===== src/rtl/key_loader.sv =====
// key_loader: serial key loader for a logic-locked netlist.
// Key bits arrive LSB first, followed by one even-parity bit. The key is
// released on key_out only after its parity has been verified. Failed loads
// count against a saturating retry budget. Once the budget is spent the
// block stays in ERROR until reset.
module key_loader #(
    parameter int KEY_W     = 2,
    parameter int MAX_RETRY = 3
) (
    input  logic             clk,
    input  logic             rst,
    input  logic             key_start,
    input  logic             key_bit,
    input  logic             key_valid,
    output logic             key_ready,
    output logic [KEY_W-1:0] key_out,
    output logic             key_locked,
    output logic             key_err
);

    localparam int CNT_W = $clog2(KEY_W + 1);
    localparam int RET_W = (MAX_RETRY < 1) ? 1 : $clog2(MAX_RETRY + 1);

    localparam logic [2:0] IDLE   = 3'd0;
    localparam logic [2:0] SHIFT  = 3'd1;
    localparam logic [2:0] CHECK  = 3'd2;
    localparam logic [2:0] LOCKED = 3'd3;
    localparam logic [2:0] ERROR  = 3'd4;

    logic [2:0]       state, state_nxt;
    // Key bits occupy [KEY_W-1:0]. The parity bit lands in [KEY_W].
    logic [KEY_W:0]   sr;
    logic [CNT_W-1:0] cnt;
    logic [RET_W-1:0] retry;

    logic accept, last_bit, par_ok, can_retry, start_load;

    assign accept     = key_valid && (state == SHIFT);
    assign last_bit   = accept && (cnt == CNT_W'(KEY_W));
    assign par_ok     = ~^sr;
    assign can_retry  = retry < RET_W'(MAX_RETRY);
    assign start_load = (state != SHIFT) && (state_nxt == SHIFT);

    // Next-state logic. key_start is only honoured in IDLE and ERROR.
    always_comb begin
        state_nxt = state;
        case (state)
            IDLE:    if (key_start) state_nxt = SHIFT;
            SHIFT:   if (last_bit) state_nxt = CHECK;
            CHECK:   state_nxt = par_ok ? LOCKED : ERROR;
            LOCKED:  state_nxt = LOCKED;
            ERROR:   if (key_start && can_retry) state_nxt = SHIFT;
            default: state_nxt = IDLE;
        endcase
    end

    // State register.
    always_ff @(posedge clk or posedge rst) begin
        if (rst) state <= IDLE;
        else     state <= state_nxt;
    end

    // Shift register and bit counter. Both are cleared at the start of each
    // load. The counter stops at KEY_W so it never wraps.
    always_ff @(posedge clk or posedge rst) begin
        if (rst) begin
            sr  <= '0;
            cnt <= '0;
        end else if (start_load) begin
            sr  <= '0;
            cnt <= '0;
        end else if (accept) begin
            sr[cnt] <= key_bit;
            if (cnt != CNT_W'(KEY_W)) cnt <= cnt + CNT_W'(1);
        end
    end

    // Saturating retry counter. It advances on each failed parity check.
    always_ff @(posedge clk or posedge rst) begin
        if (rst)                                  retry <= '0;
        else if (state == CHECK && !par_ok && can_retry) retry <= retry + RET_W'(1);
    end

    // key_out is loaded on the CHECK->LOCKED edge and held only while LOCKED.
    // It is zero otherwise, so the netlist never sees a partial key.
    always_ff @(posedge clk or posedge rst) begin
        if (rst)                          key_out <= '0;
        else if (state == CHECK && par_ok) key_out <= sr[KEY_W-1:0];
        else if (state != LOCKED)         key_out <= '0;
    end

    assign key_ready  = (state == SHIFT);
    assign key_locked = (state == LOCKED);
    assign key_err    = (state == ERROR);

endmodule


===== config.mk =====
export PLATFORM = ihp-sg13g2
export DESIGN_NAME = key_loader
export DESIGN_NICKNAME = d
export VERILOG_FILES = /design/src/rtl/key_loader.sv
export SDC_FILE = /design/constraint.sdc
export NUM_CORES = 1
export LEC_CHECK = 0
export CAP_MARGIN = 20
export CORE_AREA = 18 18 81 84
export DETAILED_ROUTE_END_ITERATION = 10
export DIE_AREA = 0 0 99 102
export DONT_BUFFER_PORTS = 1
export HOLD_SLACK_MARGIN = 0.1
export PLACE_DENSITY = 0.46
export SLEW_MARGIN = 30
export SYNTH_ARGS = -nofsm -noshare
export SYNTH_HDL_FRONTEND = slang
export SYNTH_SLANG_ARGS = --single-unit

===== constraint.sdc =====
create_clock -name clk -period 1.1 [get_ports clk]
set_input_delay 0.22 -clock clk [delete_from_list [all_inputs] [get_ports clk]]
set_output_delay 0.22 -clock clk [all_outputs]
set_load 0.02 [all_outputs]

===== ihp-sg13g2_excerpts/config.mk =====
# Some lines of ihp-sg13g2/config.mk
# The design's config.mk overrides what is set with ?=.
export DONT_USE_CELLS += \
sg13g2_lgcp_1 \
sg13g2_sighold \
sg13g2_slgcp_1 \
sg13g2_dfrbp_2
export MIN_ROUTING_LAYER    ?= Metal2
export MAX_ROUTING_LAYER    ?= Metal5

===== ihp-sg13g2_excerpts/tech.lef =====
# Some lines of ihp-sg13g2/lef/sg13g2_tech.lef
LAYER Metal2
  TYPE ROUTING ;
  DIRECTION VERTICAL ;
  PITCH 0.48 ;
  WIDTH 0.20 ;
END Metal2
LAYER Metal3
  TYPE ROUTING ;
  DIRECTION HORIZONTAL ;
  PITCH 0.42 ;
  WIDTH 0.20 ;
END Metal3
LAYER Metal4
  TYPE ROUTING ;
  DIRECTION VERTICAL ;
  PITCH 0.48 ;
  WIDTH 0.20 ;
END Metal4
LAYER Metal5
  TYPE ROUTING ;
  DIRECTION HORIZONTAL ;
  PITCH 0.42 ;
  WIDTH 0.20 ;
END Metal5
# Some lines of ihp-sg13g2/lef/sg13g2_stdcell.lef
SITE CoreSite
  CLASS CORE ;
  SIZE 0.48 BY 3.78 ;
END CoreSite

===== ihp-sg13g2_excerpts/setRC.tcl =====
# Some lines of ihp-sg13g2/setRC.tcl
# kohm/um and pF/um, for estimates until the routed wires are extracted.
set_layer_rc -layer Metal2 -resistance 2.53519E-03 -capacitance 1.69121E-04
set_layer_rc -layer Metal3 -resistance 1.54329E-03 -capacitance 1.82832E-04
set_layer_rc -layer Metal4 -resistance 6.31424E-04 -capacitance 1.66454E-04
set_layer_rc -layer Metal5 -resistance 6.84051E-04 -capacitance 8.57431E-05
set_wire_rc -signal -resistance 2.07259E-03 -capacitance 1.73072E-04
set_wire_rc -clock -resistance 2.48603E-03 -capacitance 1.44812E-04

===== ihp-sg13g2_excerpts/cells.lib =====
/* Parts of the Liberty data used for synthesis and timing (excerpt, values as in the source). It
   holds, for a selection of cell families, the type with the most instances after synthesis of the
   first run. It also covers part of the worst setup path after synthesis of the first run. Delay
   tables are given for some arcs of that path, cut to the rows and columns near its slews and
   loads. Of an arc's conditions, only those that set its delay on the path are kept. Other cells,
   attributes and tables are omitted. */
/* ihp-sg13g2/lib/sg13g2_stdcell_typ_1p20V_25C.lib */
library (sg13g2_stdcell_typ_1p20V_25C) {
  delay_model : table_lookup;
  capacitive_load_unit (1,pf);
  leakage_power_unit : "1pW";
  time_unit : "1ns";
  voltage_unit : "1V";
  nom_temperature : 25;
  nom_voltage : 1.2;
  operating_conditions (sg13g2_stdcell_typ_1p20V_25C) {
    process : 1;
    temperature : 25;
    voltage : 1.2;
  }
  lu_table_template (TIMING_DELAY_7x7ds1) {
    variable_1 : input_net_transition;
    variable_2 : total_output_net_capacitance;
  }
  cell (sg13g2_and2_1) {
    area : 9.072;
    pin (X) {
      direction : "output";
      function : "(A*B)";
      max_capacitance : 0.3;
      timing () {
        related_pin : "B";
        timing_sense : positive_unate;
        timing_type : combinational;
        cell_rise (TIMING_DELAY_7x7ds1) {
          index_1 ("0.0186, 0.0966");
          index_2 ("0.001, 0.0234");
          values ( \
            "0.0708644, 0.139707", \
            "0.101782, 0.171414" \
          );
        }
      }
    }
    pin (A) {
      direction : "input";
      capacitance : 0.00254256;
      rise_capacitance : 0.00254437;
      fall_capacitance : 0.00254074;
    }
    pin (B) {
      direction : "input";
      capacitance : 0.00253612;
      rise_capacitance : 0.0025895;
      fall_capacitance : 0.00248274;
    }
  }
  cell (sg13g2_dfrbpq_1) {
    area : 48.9888;
    cell_leakage_power : 510.516;
    pin (Q) {
      direction : "output";
      function : "IQ";
      max_capacitance : 0.3;
      timing () {
        related_pin : "CLK";
        timing_sense : non_unate;
        timing_type : rising_edge;
        cell_rise (TIMING_DELAY_7x7ds1) {
          index_1 ("0.0186, 0.0966, 0.174");
          index_2 ("0.001, 0.0234");
          values ( \
            "0.156312, 0.221556", \
            "0.193883, 0.259702", \
            "0.219552, 0.28525" \
          );
        }
      }
    }
    pin (CLK) {
      direction : "input";
      capacitance : 0.00276968;
      rise_capacitance : 0.00296935;
      fall_capacitance : 0.00253673;
    }
    pin (D) {
      direction : "input";
      capacitance : 0.00141962;
      rise_capacitance : 0.00140953;
      fall_capacitance : 0.00142972;
    }
    pin (RESET_B) {
      direction : "input";
      capacitance : 0.00508666;
      rise_capacitance : 0.00509659;
      fall_capacitance : 0.00507838;
    }
    ff (IQ,IQN) {
      clear : "RESET_B'";
      clocked_on : "CLK";
      next_state : "D";
    }
  }
  cell (sg13g2_inv_1) {
    area : 5.4432;
    cell_leakage_power : 63.0032;
    pin (Y) {
      direction : "output";
      function : "!(A)";
      max_capacitance : 0.3;
    }
    pin (A) {
      direction : "input";
      capacitance : 0.00286745;
      rise_capacitance : 0.0029192;
      fall_capacitance : 0.00281571;
    }
  }
  cell (sg13g2_mux2_1) {
    area : 18.144;
    pin (X) {
      direction : "output";
      function : "(!S*A0)+(S*A1)";
      max_capacitance : 0.3;
      timing () {
        related_pin : "S";
        timing_sense : negative_unate;
        timing_type : combinational;
        when : "(A0 * !A1)";
        cell_rise (TIMING_DELAY_7x7ds1) {
          index_1 ("0.0966, 0.174");
          index_2 ("0.001, 0.0234");
          values ( \
            "0.148863, 0.218209", \
            "0.169573, 0.238893" \
          );
        }
      }
    }
    pin (A0) {
      direction : "input";
      capacitance : 0.00278055;
      rise_capacitance : 0.00282301;
      fall_capacitance : 0.00273808;
    }
    pin (A1) {
      direction : "input";
      capacitance : 0.00288461;
      rise_capacitance : 0.0029269;
      fall_capacitance : 0.00284232;
    }
    pin (S) {
      direction : "input";
      capacitance : 0.00505031;
      rise_capacitance : 0.00509659;
      fall_capacitance : 0.00500403;
    }
  }
  cell (sg13g2_nand2_1) {
    area : 7.2576;
    cell_leakage_power : 81.2456;
    pin (Y) {
      direction : "output";
      function : "!(A*B)";
      max_capacitance : 0.3;
    }
    pin (A) {
      direction : "input";
      capacitance : 0.00288593;
      rise_capacitance : 0.00292764;
      fall_capacitance : 0.00284422;
    }
    pin (B) {
      direction : "input";
      capacitance : 0.00297812;
      rise_capacitance : 0.00309603;
      fall_capacitance : 0.0028602;
    }
  }
  cell (sg13g2_nand4_1) {
    area : 10.8864;
    pin (Y) {
      direction : "output";
      function : "!(A*B*C*D)";
      max_capacitance : 0.3;
      timing () {
        related_pin : "C";
        timing_sense : negative_unate;
        timing_type : combinational;
        cell_fall (TIMING_DELAY_7x7ds1) {
          index_1 ("0.0966, 0.174");
          index_2 ("0.001, 0.0234, 0.039");
          values ( \
            "0.10484, 0.287102, 0.410026", \
            "0.122763, 0.31317, 0.436788" \
          );
        }
      }
    }
    pin (A) {
      direction : "input";
      capacitance : 0.00287103;
      rise_capacitance : 0.00290247;
      fall_capacitance : 0.00283958;
    }
    pin (B) {
      direction : "input";
      capacitance : 0.00301034;
      rise_capacitance : 0.00310698;
      fall_capacitance : 0.00291369;
    }
    pin (C) {
      direction : "input";
      capacitance : 0.00302907;
      rise_capacitance : 0.00313842;
      fall_capacitance : 0.00291972;
    }
    pin (D) {
      direction : "input";
      capacitance : 0.00299934;
      rise_capacitance : 0.00312127;
      fall_capacitance : 0.00287742;
    }
  }
  cell (sg13g2_nor2b_2) {
    area : 12.7008;
    pin (Y) {
      direction : "output";
      function : "!(A+!B_N)";
      max_capacitance : 0.6;
      timing () {
        related_pin : "B_N";
        timing_sense : positive_unate;
        timing_type : combinational;
        cell_rise (TIMING_DELAY_7x7ds1) {
          index_1 ("0.0186, 0.0966");
          index_2 ("0.001, 0.0468");
          values ( \
            "0.0785573, 0.213982", \
            "0.116584, 0.252127" \
          );
        }
      }
    }
    pin (A) {
      direction : "input";
      capacitance : 0.00567165;
      rise_capacitance : 0.00582798;
      fall_capacitance : 0.00551533;
    }
    pin (B_N) {
      direction : "input";
      capacitance : 0.00268047;
      rise_capacitance : 0.00272502;
      fall_capacitance : 0.00263592;
    }
  }
}

==> Use of the excerpt's cells after synthesis of the first run <==
{ "synth_cells_by_type": {"columns": ["lib_cell", "count", "total_area_um2"], "rows": [
  ["dfrbpq_1", 12, 587.9],
  ["nand2_1", 7, 50.8],
  ["inv_1", 6, 32.7],
  ["mux2_1", 5, 90.7],
  ["and2_1", 5, 45.4],
  ["nand4_1", 3, 32.7],
  ["nor2b_2", 2, 25.4],
  ["types not in the excerpt (12)", 23, 223.1],
  ["all cells", 63, 1088.6]
]} }

==> Slew, load and delay along the worst setup path after synthesis of the first run <==
OpenSTA, ideal clock, no wires.
{ "synth_path_start": {"kind": "reg-to-reg", "launch_clk_at_ns": 0.0000} }
{ "synth_arcs": {"columns": ["lib_cell", "arc", "edges", "input_transition_ns", "load_pF", "arc_delay_ns", "t_out_ns"], "rows": [
  ["dfrbpq_1", "CLK to Q", "rise to rise", 0.0000, 0.0194, 0.2009, 0.2009],
  ["nor2b_2", "B_N to Y", "rise to rise", 0.0878, 0.0230, 0.1776, 0.3785],
  ["nand4_1", "C to Y", "rise to fall", 0.1149, 0.0107, 0.1889, 0.5674],
  ["mux2_1", "S to X", "fall to rise", 0.1566, 0.0026, 0.1698, 0.7372],
  ["and2_1", "B to X", "rise to rise", 0.0323, 0.0014, 0.0776, 0.8148]
]} }
{ "synth_path_end": {"arrival_time_ns": 0.8148, "required_time_ns": 0.9836, "setup_slack_ns": 0.1688} }

==> run summary, run 1 <==
The sequential cell area fraction in the yosys report is 0.540. In this run the worst path has a maximum fanout of 8. The area inside the core boundary is 4010 um^2, and the sum of routed wire segments on Metal2 is 819 um. The maximum level of the CTS H-tree came out at 1. The library cell used most frequently in the layout, excluding fill and tap cells, is dfrbpq_1. The wire-length estimate of the detail-placed layout is 1370 um. The switching power as a share of total power is 0.262. The number of CTS-inserted buffers came out at 3. Setup repair after global routing left no endpoint under its margin.

The critical path data arrival time came out at 0.80 ns. The placer's final routability congestion estimate is 0.475, and the number of warnings reported in the yosys synthesis log is 1. The global router's overall resource usage is 0.0259.

The layout filler cell count is 285. In the final layout, flip-flops and latches occupy 588 um^2. The tools report the Metal4 usage in global routing as 0. The tool flagged a number of max-cap violations equal to 0.

The first-iteration detailed-routing DRC count was 26; the power density relative to cell area was 1280 nW/um^2. The clock transition time at the flip-flop clock pins of the worst setup and hold paths was 0.06 ns; the final worst hold slack was 0.223 ns. The residual DRC count is 0, and the required time at the worst-slack endpoint is 0.88 ns. Final critical-path setup slack: 0.0841 ns. The average vias per placed instance is 6.23, and the worst-case headroom to the max-slew limit is 0.913.

Counting every instance in the synthesized netlist gives 63. Pin placement for this block handled 10 I/O pins. After detailed routing, the total wire length is 1650 um.

The tree is rooted in a buf_2. CTS saw 12 sinks. The worst setup path is of the flop to output port kind.

Summing every instance area after synthesis gives 1090 um^2. The area of the die came out at 10100 um^2. The top cell types in the final layout, fill and taps aside, are dfrbpq_1 (12), nand2_1 (7), inv_1 (6). The analysis attributes to cell leakage a power of 180 nW.

Derived from the worst setup path, the maximum achievable clock frequency is 984 MHz. The type of the worst min-delay path was input pin to flop. For this block, the via count after detailed routing is 430. The tools report the critical path endpoint category as an output port. The post-placement worst setup slack was 0.123 ns; the pin count of the biggest net entering global routing was 9. The clock reaches the later pin of the worst-skew pair after 0.16 ns. The max-fanout violation count was 0; the number of pins with negative max-slew slack in the final report was 0.

The multi-input combinational cells in the finished layout cover a total of 472 um^2. The layout-stage area growth over the synthesis result is 5.00%. Layer with the highest usage after global routing: Metal2. The share of final-layout standard cells stronger than drive strength 1 is 0.116. The logs give 0.0597 for the Metal2 routing resource usage after global routing and 13 um for the Metal4 routed wirelength. The first global-routing pass estimated 2700 um of wire. Setup violations remaining at the end of the flow were counted as 0. The number of storage elements in the synthesis netlist was 12; the net count of the mapped netlist was 68.

The run gives 423 as the number of global-route vias before repair. The post-route clock period utilization is 0.924, and the height of the die is 102 um. The run finished with clean final reports. For the number of antenna cells inserted, the log shows 0.

Mean area per synthesized cell: 17.3 um^2. Number of endpoints with negative hold slack in the final report: 0. IR analysis of the VDD net gives a maximum drop of 0.00453 V. The run gives 0.293 as the fraction of power consumed by combinational cells. Synthesis instantiated 19 different standard cells from the library. For the fraction of Metal3 tracks used by global routing, the log shows 0.0450. Total congestion overflow after global routing: 0. The net switching power is 0.000383 W. For the fraction of power consumed by the clock network, the log shows 0.093. For the pin with the worst max-slew slack, the measured transition is 0.218 ns. The width of the die is 99 um, and the number of detailed-route iterations in the first pass is 3. The design draws 0.00146 W. The tools report the initial standard-cell utilization of the core as 0.271. For the summed negative setup slack over all endpoints, the log shows 0 ns. The deepest clock path buffer count was 2; the time the worst path needs with I/O delays and setup was 1.02 ns. The share of power burned in registers is 0.614.

The total number of nets in the final design was 76; the hold buffer count at cts was 0. Dividing the detail-routed wire length by the instance count gives 24.0 um. Detailed routing placed a total of 820 um of wire on Metal3.

During tapcell insertion the tool placed 0 well taps. The tools report the initial antenna violation count as 0. The run gives 0 as the post-route antenna net violation count.

TritonCTS built the clock tree. The count of buffers added on input and output ports is 0. The internal power component came out at 0.00108 W. The tools report the site row count as 17.

The worst setup path is launched from a flop. The clock arrives with 0.000658 ns of skew.
[synthesized netlist by cell type]
master / instances / share of area
or2_1: 1 / 0.0083
a21oi_1: 2 / 0.017
o21ai_1: 3 / 0.025
a22oi_1: 1 / 0.010
xor2_1: 1 / 0.013
nor2_1: 2 / 0.013
dfrbpq_1: 12 / 0.54
inv_1: 6 / 0.030
nor2b_2: 2 / 0.023
nand2b_1: 3 / 0.025
a21o_1: 1 / 0.012
xnor2_1: 1 / 0.013
and2_1: 5 / 0.042
nor2b_1: 3 / 0.025
nand3_1: 4 / 0.033
mux2_1: 5 / 0.083
or2_2: 1 / 0.010
nand2_1: 7 / 0.047
nand4_1: 3 / 0.030
[metrics by stage]
step	std cells	cell area (um^2)	utilization
2_1_floorplan	63	1090	-
3_3_place_gp	66	1110	0.277
3_5_place_dp	66	1110	0.277
4_1_cts	69	1140	0.284
5_1_grt	69	1140	0.285
6_report	69	1140	0.285
[per-layer routing]
layer,part of all wire,vias up
Metal1,-,232
Metal2,0.50,194
Metal3,0.50,4
Metal4,0.0079,0
Metal5,0,-
[cells by family after synthesis]
kind of cell / after synthesis / share of synthesized area
DFF: 12 / 0.540
AOI/OAI and AO/OA: 7 / 0.0633
muxes: 5 / 0.0833
and+or+nand+nor: 31 / 0.257
xor gates and xnor gates: 2 / 0.0267
buffers and inverters: 6 / 0.0300
[final timing paths]
kind	start	end	slack [ns]	cells after the start
max	state[0]$_DFF_PP0_	key_ready	0.08	2
min	key_start	state[2]$_DFF_PP0_	0.22	3
max reg2reg	state[0]$_DFF_PP0_	sr[0]$_DFFE_PP0P_	0.09	4
min reg2reg	retry[1]$_DFFE_PP0P_	retry[1]$_DFFE_PP0P_	0.33	2
max in group asynchronous	rst	sr[0]$_DFFE_PP0P_	0.60	2
min in group asynchronous	rst	state[2]$_DFF_PP0_	0.31	1
[sequential cells by signal, indices dropped and copies added (netlist names)]
| name | flops |
|---|---|
| cnt | 2 |
| key_out | 2 |
| retry | 2 |
| sr | 3 |
| state | 3 |
[power groups by stage]
| stage | registers, W | clock network [W] | logic (W) |
|---|---|---|---|
| 2_1_floorplan | 0.000885 | 0 | 0.000359 |
| 3_3_place_gp | 0.000908 | 0 | 0.000422 |
| 3_5_place_dp | 0.000913 | 0 | 0.000421 |
| 4_1_cts | 0.000900 | 0.000148 | 0.000423 |
| 5_1_grt | 0.000917 | 0.000164 | 0.000472 |
| 6_report | 0.000898 | 0.000136 | 0.000428 |
[final cells by class]
cell class / count / share of cell area
Multi-Input combinational cell: 45 / 0.413
Inverter: 6 / 0.0286
Sequential cell: 12 / 0.514
Timing Repair Buffer: 3 / 0.0206
Clock buffer: 3 / 0.0238
[worst max-delay path, stage by stage (launching register included)]
cell and delay [ns]:
dfrbpq_1 0.22, nor2b_2 0.21, nor2b_2 0.20
[repair_timing]
action | CTS | global route
setup endpoints to repair | 0 | 1
resized for setup | 0 | 1
setup buffers | 0 | 0
(Power assumes the default switching activity.)
==> run 2, diff against run 1 <==
- BUFFER_PORTS_ARGS: default -> -buffer_cell sg13g2_buf_2
- DONT_BUFFER_PORTS: 1 -> default
- PLACE_DENSITY: 0.46 -> 0.49
==> run summary, run 2 (synthesis results as in run 1) <==
The cell area after placement is 1190 um^2 (+7.2%). The number of antenna cells inserted is 0 (unchanged). The logs give 1240 um^2 (+8.7%) for the summed area of non-filler cells in the final layout and 0.919 (+0.00548) for the worst-case headroom to the max-slew limit. The critical path data arrival time was 0.81 ns (about the same). The run gives 0.0461 (+0.00111) as the fraction of Metal3 tracks used by global routing. Metal2 is the most crowded layer. The delay of the slowest cell on the worst path came out at 0.22 ns (about the same).

The run gives 0.10 ns (about the same) as the register-to-register setup slack. The detail-routed net length per standard cell is 20.0 um (-17%). The run gives 0 (unchanged) as the total congestion overflow after global routing. Critical path endpoint category: an output port.

The critical path class was flop to output port. The clock transition time at the flip-flop clock pins of the worst setup and hold paths was 0.07 ns (about the same); the post-placement worst setup slack was 0.101 ns (-0.0227 ns). The global router's overall resource usage was 0.0245 (-0.00136). Metal4 usage in global routing: 0 (unchanged). The depth of the most critical reg-to-reg path is 5 (+1). The total power consumption of the routed design is 0.00151 W (+3.6%), and the number of detailed-route iterations in the first pass is 4 (+1). The width of the die is 99 um (unchanged), and the first-iteration detailed-routing DRC count is 20 (-23%). The area inside the core boundary is 4010 um^2 (unchanged), and the required time at the worst-slack endpoint is 0.88 ns (about the same). For the sum of routed wire length over all layers, the log shows 1600 um (-3.2%). The post-DP HPWL was 1260 um (-8.2%).

Count of port buffers added during placement: 9 (+9). The worst hold path terminates at state[2]$_DFF_PP0_. The tools report the number of placed instances with taps included as 74 (+12%). The largest registers in the layout are sr (3), state (3).

For the number of maximum-capacitance constraint violations, the log shows 0 (unchanged). The tools report the register area as 590 um^2 (+0.31%). The run gives 0.0692 ns (-0.0149 ns) as the final critical-path setup slack.

TritonCTS built the clock tree. In this run the clock root is driven by a buf_2. From synthesis to final layout, the design area changed by 14.2%. Walking the worst path, the cells encountered are nor2b_2, buf_1, nor2b_1, buf_2.

For the residual DRC count, the log shows 0 (unchanged). Max-fanout violation count: 0 (unchanged). The min-delay analysis places its worst path in the category input pin to flop. The tools report the pin count of the biggest net entering global routing as 8 (-1). The maximum fanout encountered on the critical timing path works out to 6 (-2). For the achievable clock frequency, the log shows 970 MHz (-1.4%). The final worst hold slack was 0.268 ns (+0.0450 ns).

Count of buffer and inverter cells on the critical path: 2 (+2). The library cells used most frequently in the layout, excluding fill and tap cells, are buf_2 (12), dfrbpq_1 (11), nand2_1 (7). The endpoint identified for the worst register-to-register timing path is sr[2]$_DFFE_PP0P_. The logs give 87 (+14%) for the total number of nets in the final design and 0 (unchanged) for the hold buffer count at cts. The tools report the reg-to-reg startpoint as state[0]$_DFF_PP0_. The library cell used most frequently in the layout, excluding fill and tap cells, is buf_2. The post-route clock period utilization was 0.937 (+0.0135). Highest ir drop seen on vdd: 0.00546 V (+21%). The tools report the site row count as 17 (unchanged).

The number of global-route vias before repair was 491 (+16%); the Metal2 routing resource usage after global routing was 0.0522 (-0.00752). The time the worst path needs with I/O delays and setup works out to 1.03 ns (+0.0149 ns). The number of tapcells came out at 0 (unchanged). The tools report the number of pins with negative max-slew slack in the final report as 0 (unchanged). The run gives 0.476 (+0.32%) as the placer's final routability congestion estimate. The tools report the maximum level of the CTS H-tree as 1 (unchanged). For the top-level I/O count, the log shows 10 (unchanged).

The routed via count is 445 (+3.5%), and the initial antenna violation count is 0 (unchanged). The run gives 0 (unchanged) as the number of endpoints with negative hold slack in the final report. The logs give 0 (unchanged) for the post-route antenna net violation count and 0.17 ns (about the same) for the worst-skew pair later-pin latency. Among cell families on the critical path, the largest total delay comes from flip-flops. The deepest clock path buffer count is 2 (unchanged). The wire length of the first global-routing pass was 2710 um (+0.52%); the clock tree skew after final layout was 0.00724 ns (+0.00658 ns). The multi-input logic area is 468 um^2 (-0.77%), and the initial standard-cell utilization of the core is 0.271 (unchanged).

The total clock sinks was 12 (unchanged); the share of final-layout standard cells stronger than drive strength 1 was 0.213 (+0.0966). The height of the die works out to 102 um (unchanged). The transition time at the pin with the least slew margin works out to 0.204 ns (-0.0137 ns).

The logs give 80 (+16%) for the filler-free cell count of the finished design and 0 (unchanged) for the final count of negative-setup-slack endpoints. For the number of CTS-inserted buffers, the log shows 3 (unchanged). Layout filler cell count: 276 (-3.2%). The slowest stage of the critical path belongs to the cell dfrbpq_2. The total leakage power is 176 nW (-2.2%), and the depth of the worst hold-timing path is 4 (+1). Area of the die: 10100 um^2 (unchanged). The flow ran to the end, and the final reports show no timing, DRC or antenna violations.

The average vias per placed instance is 5.56 (-11%). Beginning of the worst hold path: key_start. The category of the worst setup path launch point is a flop. The power density relative to cell area works out to 1220 nW/um^2 (-4.7%).
## run 2: layer usage
metal	vias to the layer above	routed length [um]
Metal1	255	-
Metal2	190	843
Metal3	0	758
Metal4	0	0
Metal5	-	0
## run 2: final cells by class
cell class,count,area share
inverter,6,0.0263
multi-input combinational,45,0.377
sequential,12,0.474
timing repair buffer,14,0.101
clock buffer,3,0.0219
## run 2: worst max path at each step
stage / startpoint / end / slack [ns] / depth (start not counted)
2_1_floorplan: state[0]$_DFF_PP0_ / sr[2]$_DFFE_PP0P_ / 0.17 / 4
3_3_place_gp: key_valid / sr[2]$_DFFE_PP0P_ / 0.13 / 5
3_5_place_dp: key_valid / sr[2]$_DFFE_PP0P_ / 0.10 / 5
4_1_cts: state[0]$_DFF_PP0_ / key_ready / 0.04 / 4
5_1_grt: state[0]$_DFF_PP0_ / key_ready / -0.007 / 4
6_report: state[0]$_DFF_PP0_ / key_ready / 0.07 / 4
## run 2: metrics by stage
| step | utilization | setup TNS [ns] |
|---|---|---|
| floorplan | - | 0 |
| global placement | 0.297 | 0 |
| detailed placement | 0.297 | 0 |
| CTS | 0.306 | 0 |
| global route | 0.310 | -0.00699 |
| finish | 0.310 | 0 |
## run 2: report_power, final
part | internal (W) | switching [W]
Sequential | 0.000805 | 0.0000900
Combinational | 0.000259 | 0.000222
Clock | 0.0000546 | 0.0000839
## run 2: worst register-to-register path, delay by kind of cell (launching register included)
kind | cells | stage delay [ns]
simple gates | 3 | 0.37
buf+inv | 1 | 0.11
mux | 1 | 0.18
flops | 1 | 0.22
## run 2: timing repair
item,4_1_cts,5_1_grt
hold endpoints to repair,0,0
setup buffers,1,2
gates cloned,0,0
resized for setup,1,0
endpoints found under the setup margin,2,3
pin swaps,0,2
==> run 3, diff against run 2 <==
- CTS_CLUSTER_DIAMETER: default -> 60
- PLACE_DENSITY: 0.49 -> default
- PLACE_DENSITY_LB_ADDON: default -> 0.25
==> run summary, run 3 (synthesis results as in run 1) <==
The run finished with clean final reports. The number of detailed-route iterations in the first pass came out at 4 (unchanged). In this run the critical register-to-register path is launched from state[0]$_DFF_PP0_. The count of port buffers added during placement is 9 (unchanged), and the worst-skew pair later-pin latency is 0.16 ns (about the same). The run gives 0 (unchanged) as the initial antenna violation count. The share of final-layout standard cells stronger than drive strength 1 is 0.241 (+0.0280).

The top cell types in the final layout, fill and taps aside, are buf_2 (15), dfrbpq_1 (11), nand2_1 (7). For the number of maximum-capacitance constraint violations, the log shows 0 (unchanged). The worst register-to-register path ends at sr[2]$_DFFE_PP0P_. The register-to-register setup slack is 0.11 ns (about the same), and the critical path data arrival time is 0.78 ns (-0.03 ns).

The time the worst path needs with I/O delays and setup was 0.996 ns (-0.0351 ns); the residual DRC count was 0 (unchanged). For the highest ir drop seen on vdd, the log shows 0.00823 V (+51%). Tracing the worst setup path back leads to its startpoint at state[0]$_DFF_PP0_. The category of the worst setup path launch point was a flop. The root buffer cell was buf_2.

The run gives 0.0835 ns (-0.0171 ns) as the post-placement worst setup slack. For the number of tapcells, the log shows 0 (unchanged). The run gives 0 (unchanged) as the max-fanout violation count. The layout filler cell count was 267 (-3.3%); the width of the die was 99 um (unchanged). The number of CTS-inserted buffers came out at 3 (unchanged). The largest registers in the layout are sr (3), state (3).

The layout-stage area growth over the synthesis result was 13.3%; the first-iteration detailed-routing DRC count was 34 (+70%). The termination of the worst setup path is key_ready. The clock tree skew after final layout came out at 0.000569 ns (-0.00667 ns).

The power density relative to cell area came out at 1230 nW/um^2 (+0.73%). The library cell used most frequently in the layout, excluding fill and tap cells, is buf_2. TritonCTS built the clock tree. Total clock sinks: 12 (unchanged). The run gives 445 (unchanged) as the routed via count. The wire length of the first global-routing pass is 2840 um (+4.8%), and the average vias per placed instance is 5.63 (+1.3%). The total number of nets in the final design came out at 86 (-1.1%). The maximum fanout encountered on the critical timing path was 4 (-2); the top-level I/O count was 10 (unchanged). The run gives 1 (unchanged) as the maximum level of the CTS H-tree. The logs give 0.921 (+0.00206) for the worst-case headroom to the max-slew limit and 0 (unchanged) for the number of pins with negative max-slew slack in the final report.

The detail-routed net length per standard cell was 20.7 um (+3.5%); the area of the die was 10100 um^2 (unchanged). For the sum of routed wire length over all layers, the log shows 1640 um (+2.2%). The worst hold path belongs to the class input pin to flop. The logs give 0.0263 (+0.00177) for the global router's overall resource usage and 17 (unchanged) for the site row count. The run gives 4010 um^2 (unchanged) as the area inside the core boundary. The logs give 0 (unchanged) for the hold buffer count at cts and 1310 um (+4.1%) for the post-DP HPWL. The final critical-path setup slack was 0.104 ns (+0.0351 ns); the transition time at the pin with the least slew margin was 0.199 ns (-0.00516 ns). The tools report the achievable clock frequency as 1000 MHz (+3.5%). The total leakage power is 179 nW (+1.3%), and the final count of negative-setup-slack endpoints is 0 (unchanged). The placer's final routability congestion estimate was 0.478 (+0.38%); the summed negative setup slack over all endpoints was 0 ns (unchanged). Initial standard-cell utilization of the core: 0.271 (unchanged).

Total congestion overflow after global routing: 0 (unchanged). The critical path class is flop to output port. For the deepest clock path buffer count, the log shows 2 (unchanged). The number of global-route vias before repair came out at 467 (-4.9%).

The critical path endpoint category is an output port. The height of the die is 102 um (unchanged), and the depth of the most critical reg-to-reg path is 5 (unchanged). The post-route clock period utilization is 0.905 (-0.0319). Pin count of the biggest net entering global routing: 8 (unchanged).

Number of endpoints with negative hold slack in the final report: 0 (unchanged). The number of antenna cells inserted is 0 (unchanged), and the post-route antenna net violation count is 0 (unchanged). The clock transition time at the flip-flop clock pins of the worst setup and hold paths is 0.07 ns (about the same), and the required time at the worst-slack endpoint is 0.88 ns (about the same). Setup repair after global routing left no endpoint under its margin.
-- run 3: cell types whose count changed in the layout (fill, tap and decap cells not counted) --
cell,before,now
buf_1,4,1
buf_2,12,15
buf_4,1,0
-- run 3: final cells by class --
class                   count  area, um^2  share of cell area
flip-flops and latches     12         590               0.478
multi-input cells          45         468               0.379
repair buffers             13         116              0.0941
inverters                   6        32.7              0.0265
clock buffers               3        27.2              0.0221
-- run 3: metal layers --
layer	share of wire	vias to the layer above	wire, um	global-route usage
Metal4	0.014	0	23	0
Metal5	0	-	0	0
Metal3	0.49	8	799	0.0472
Metal1	-	251	-	-
Metal2	0.50	186	815	0.0588
-- run 3: critical path: stages (launching register included) --
cell and delay [ns]:
dfrbpq_2 0.21, nor2b_2 0.11, buf_2 0.09, nor2b_1 0.09
buf_2 0.11
-- run 3: where the power goes --
part	internal, W	switching [W]	total [W]
combinational	0.000261	0.000223	0.000483
sequential	0.000805	0.0000855	0.000890
clock	0.0000546	0.0000856	0.000140
total	0.00112	0.000394	0.00151
-- run 3: metrics by stage --
stage	hold slack, ns	utilization	cell area (um^2)	instances	power, W
final	0.273	0.308	1230	79	0.00151
after floorplan	0.280	-	1090	63	0.00124
after CTS	0.263	0.307	1230	79	0.00152
after global placement	0.305	0.298	1190	75	0.00137
after detailed placement	0.307	0.298	1190	75	0.00137
after global routing	0.257	0.308	1230	79	0.00161
-- run 3: worst min-delay path by stage --
stage	slack [ns]	from	cells past startpoint	end
floorplan	0.28	cnt[1]$_DFFE_PP0P_	2	cnt[1]$_DFFE_PP0P_
global placement	0.30	cnt[1]$_DFFE_PP0P_	2	cnt[1]$_DFFE_PP0P_
detailed placement	0.31	cnt[1]$_DFFE_PP0P_	2	cnt[1]$_DFFE_PP0P_
CTS	0.26	key_start	4	state[2]$_DFF_PP0_
global route	0.26	key_start	4	state[2]$_DFF_PP0_
finish	0.27	key_start	4	state[2]$_DFF_PP0_
-- run 3: timing repair --
action                     4_1_cts  5_1_grt
pin swaps                        0        0
setup endpoints to repair        1        1
setup buffers                    1        0
gates resized for setup          0        2
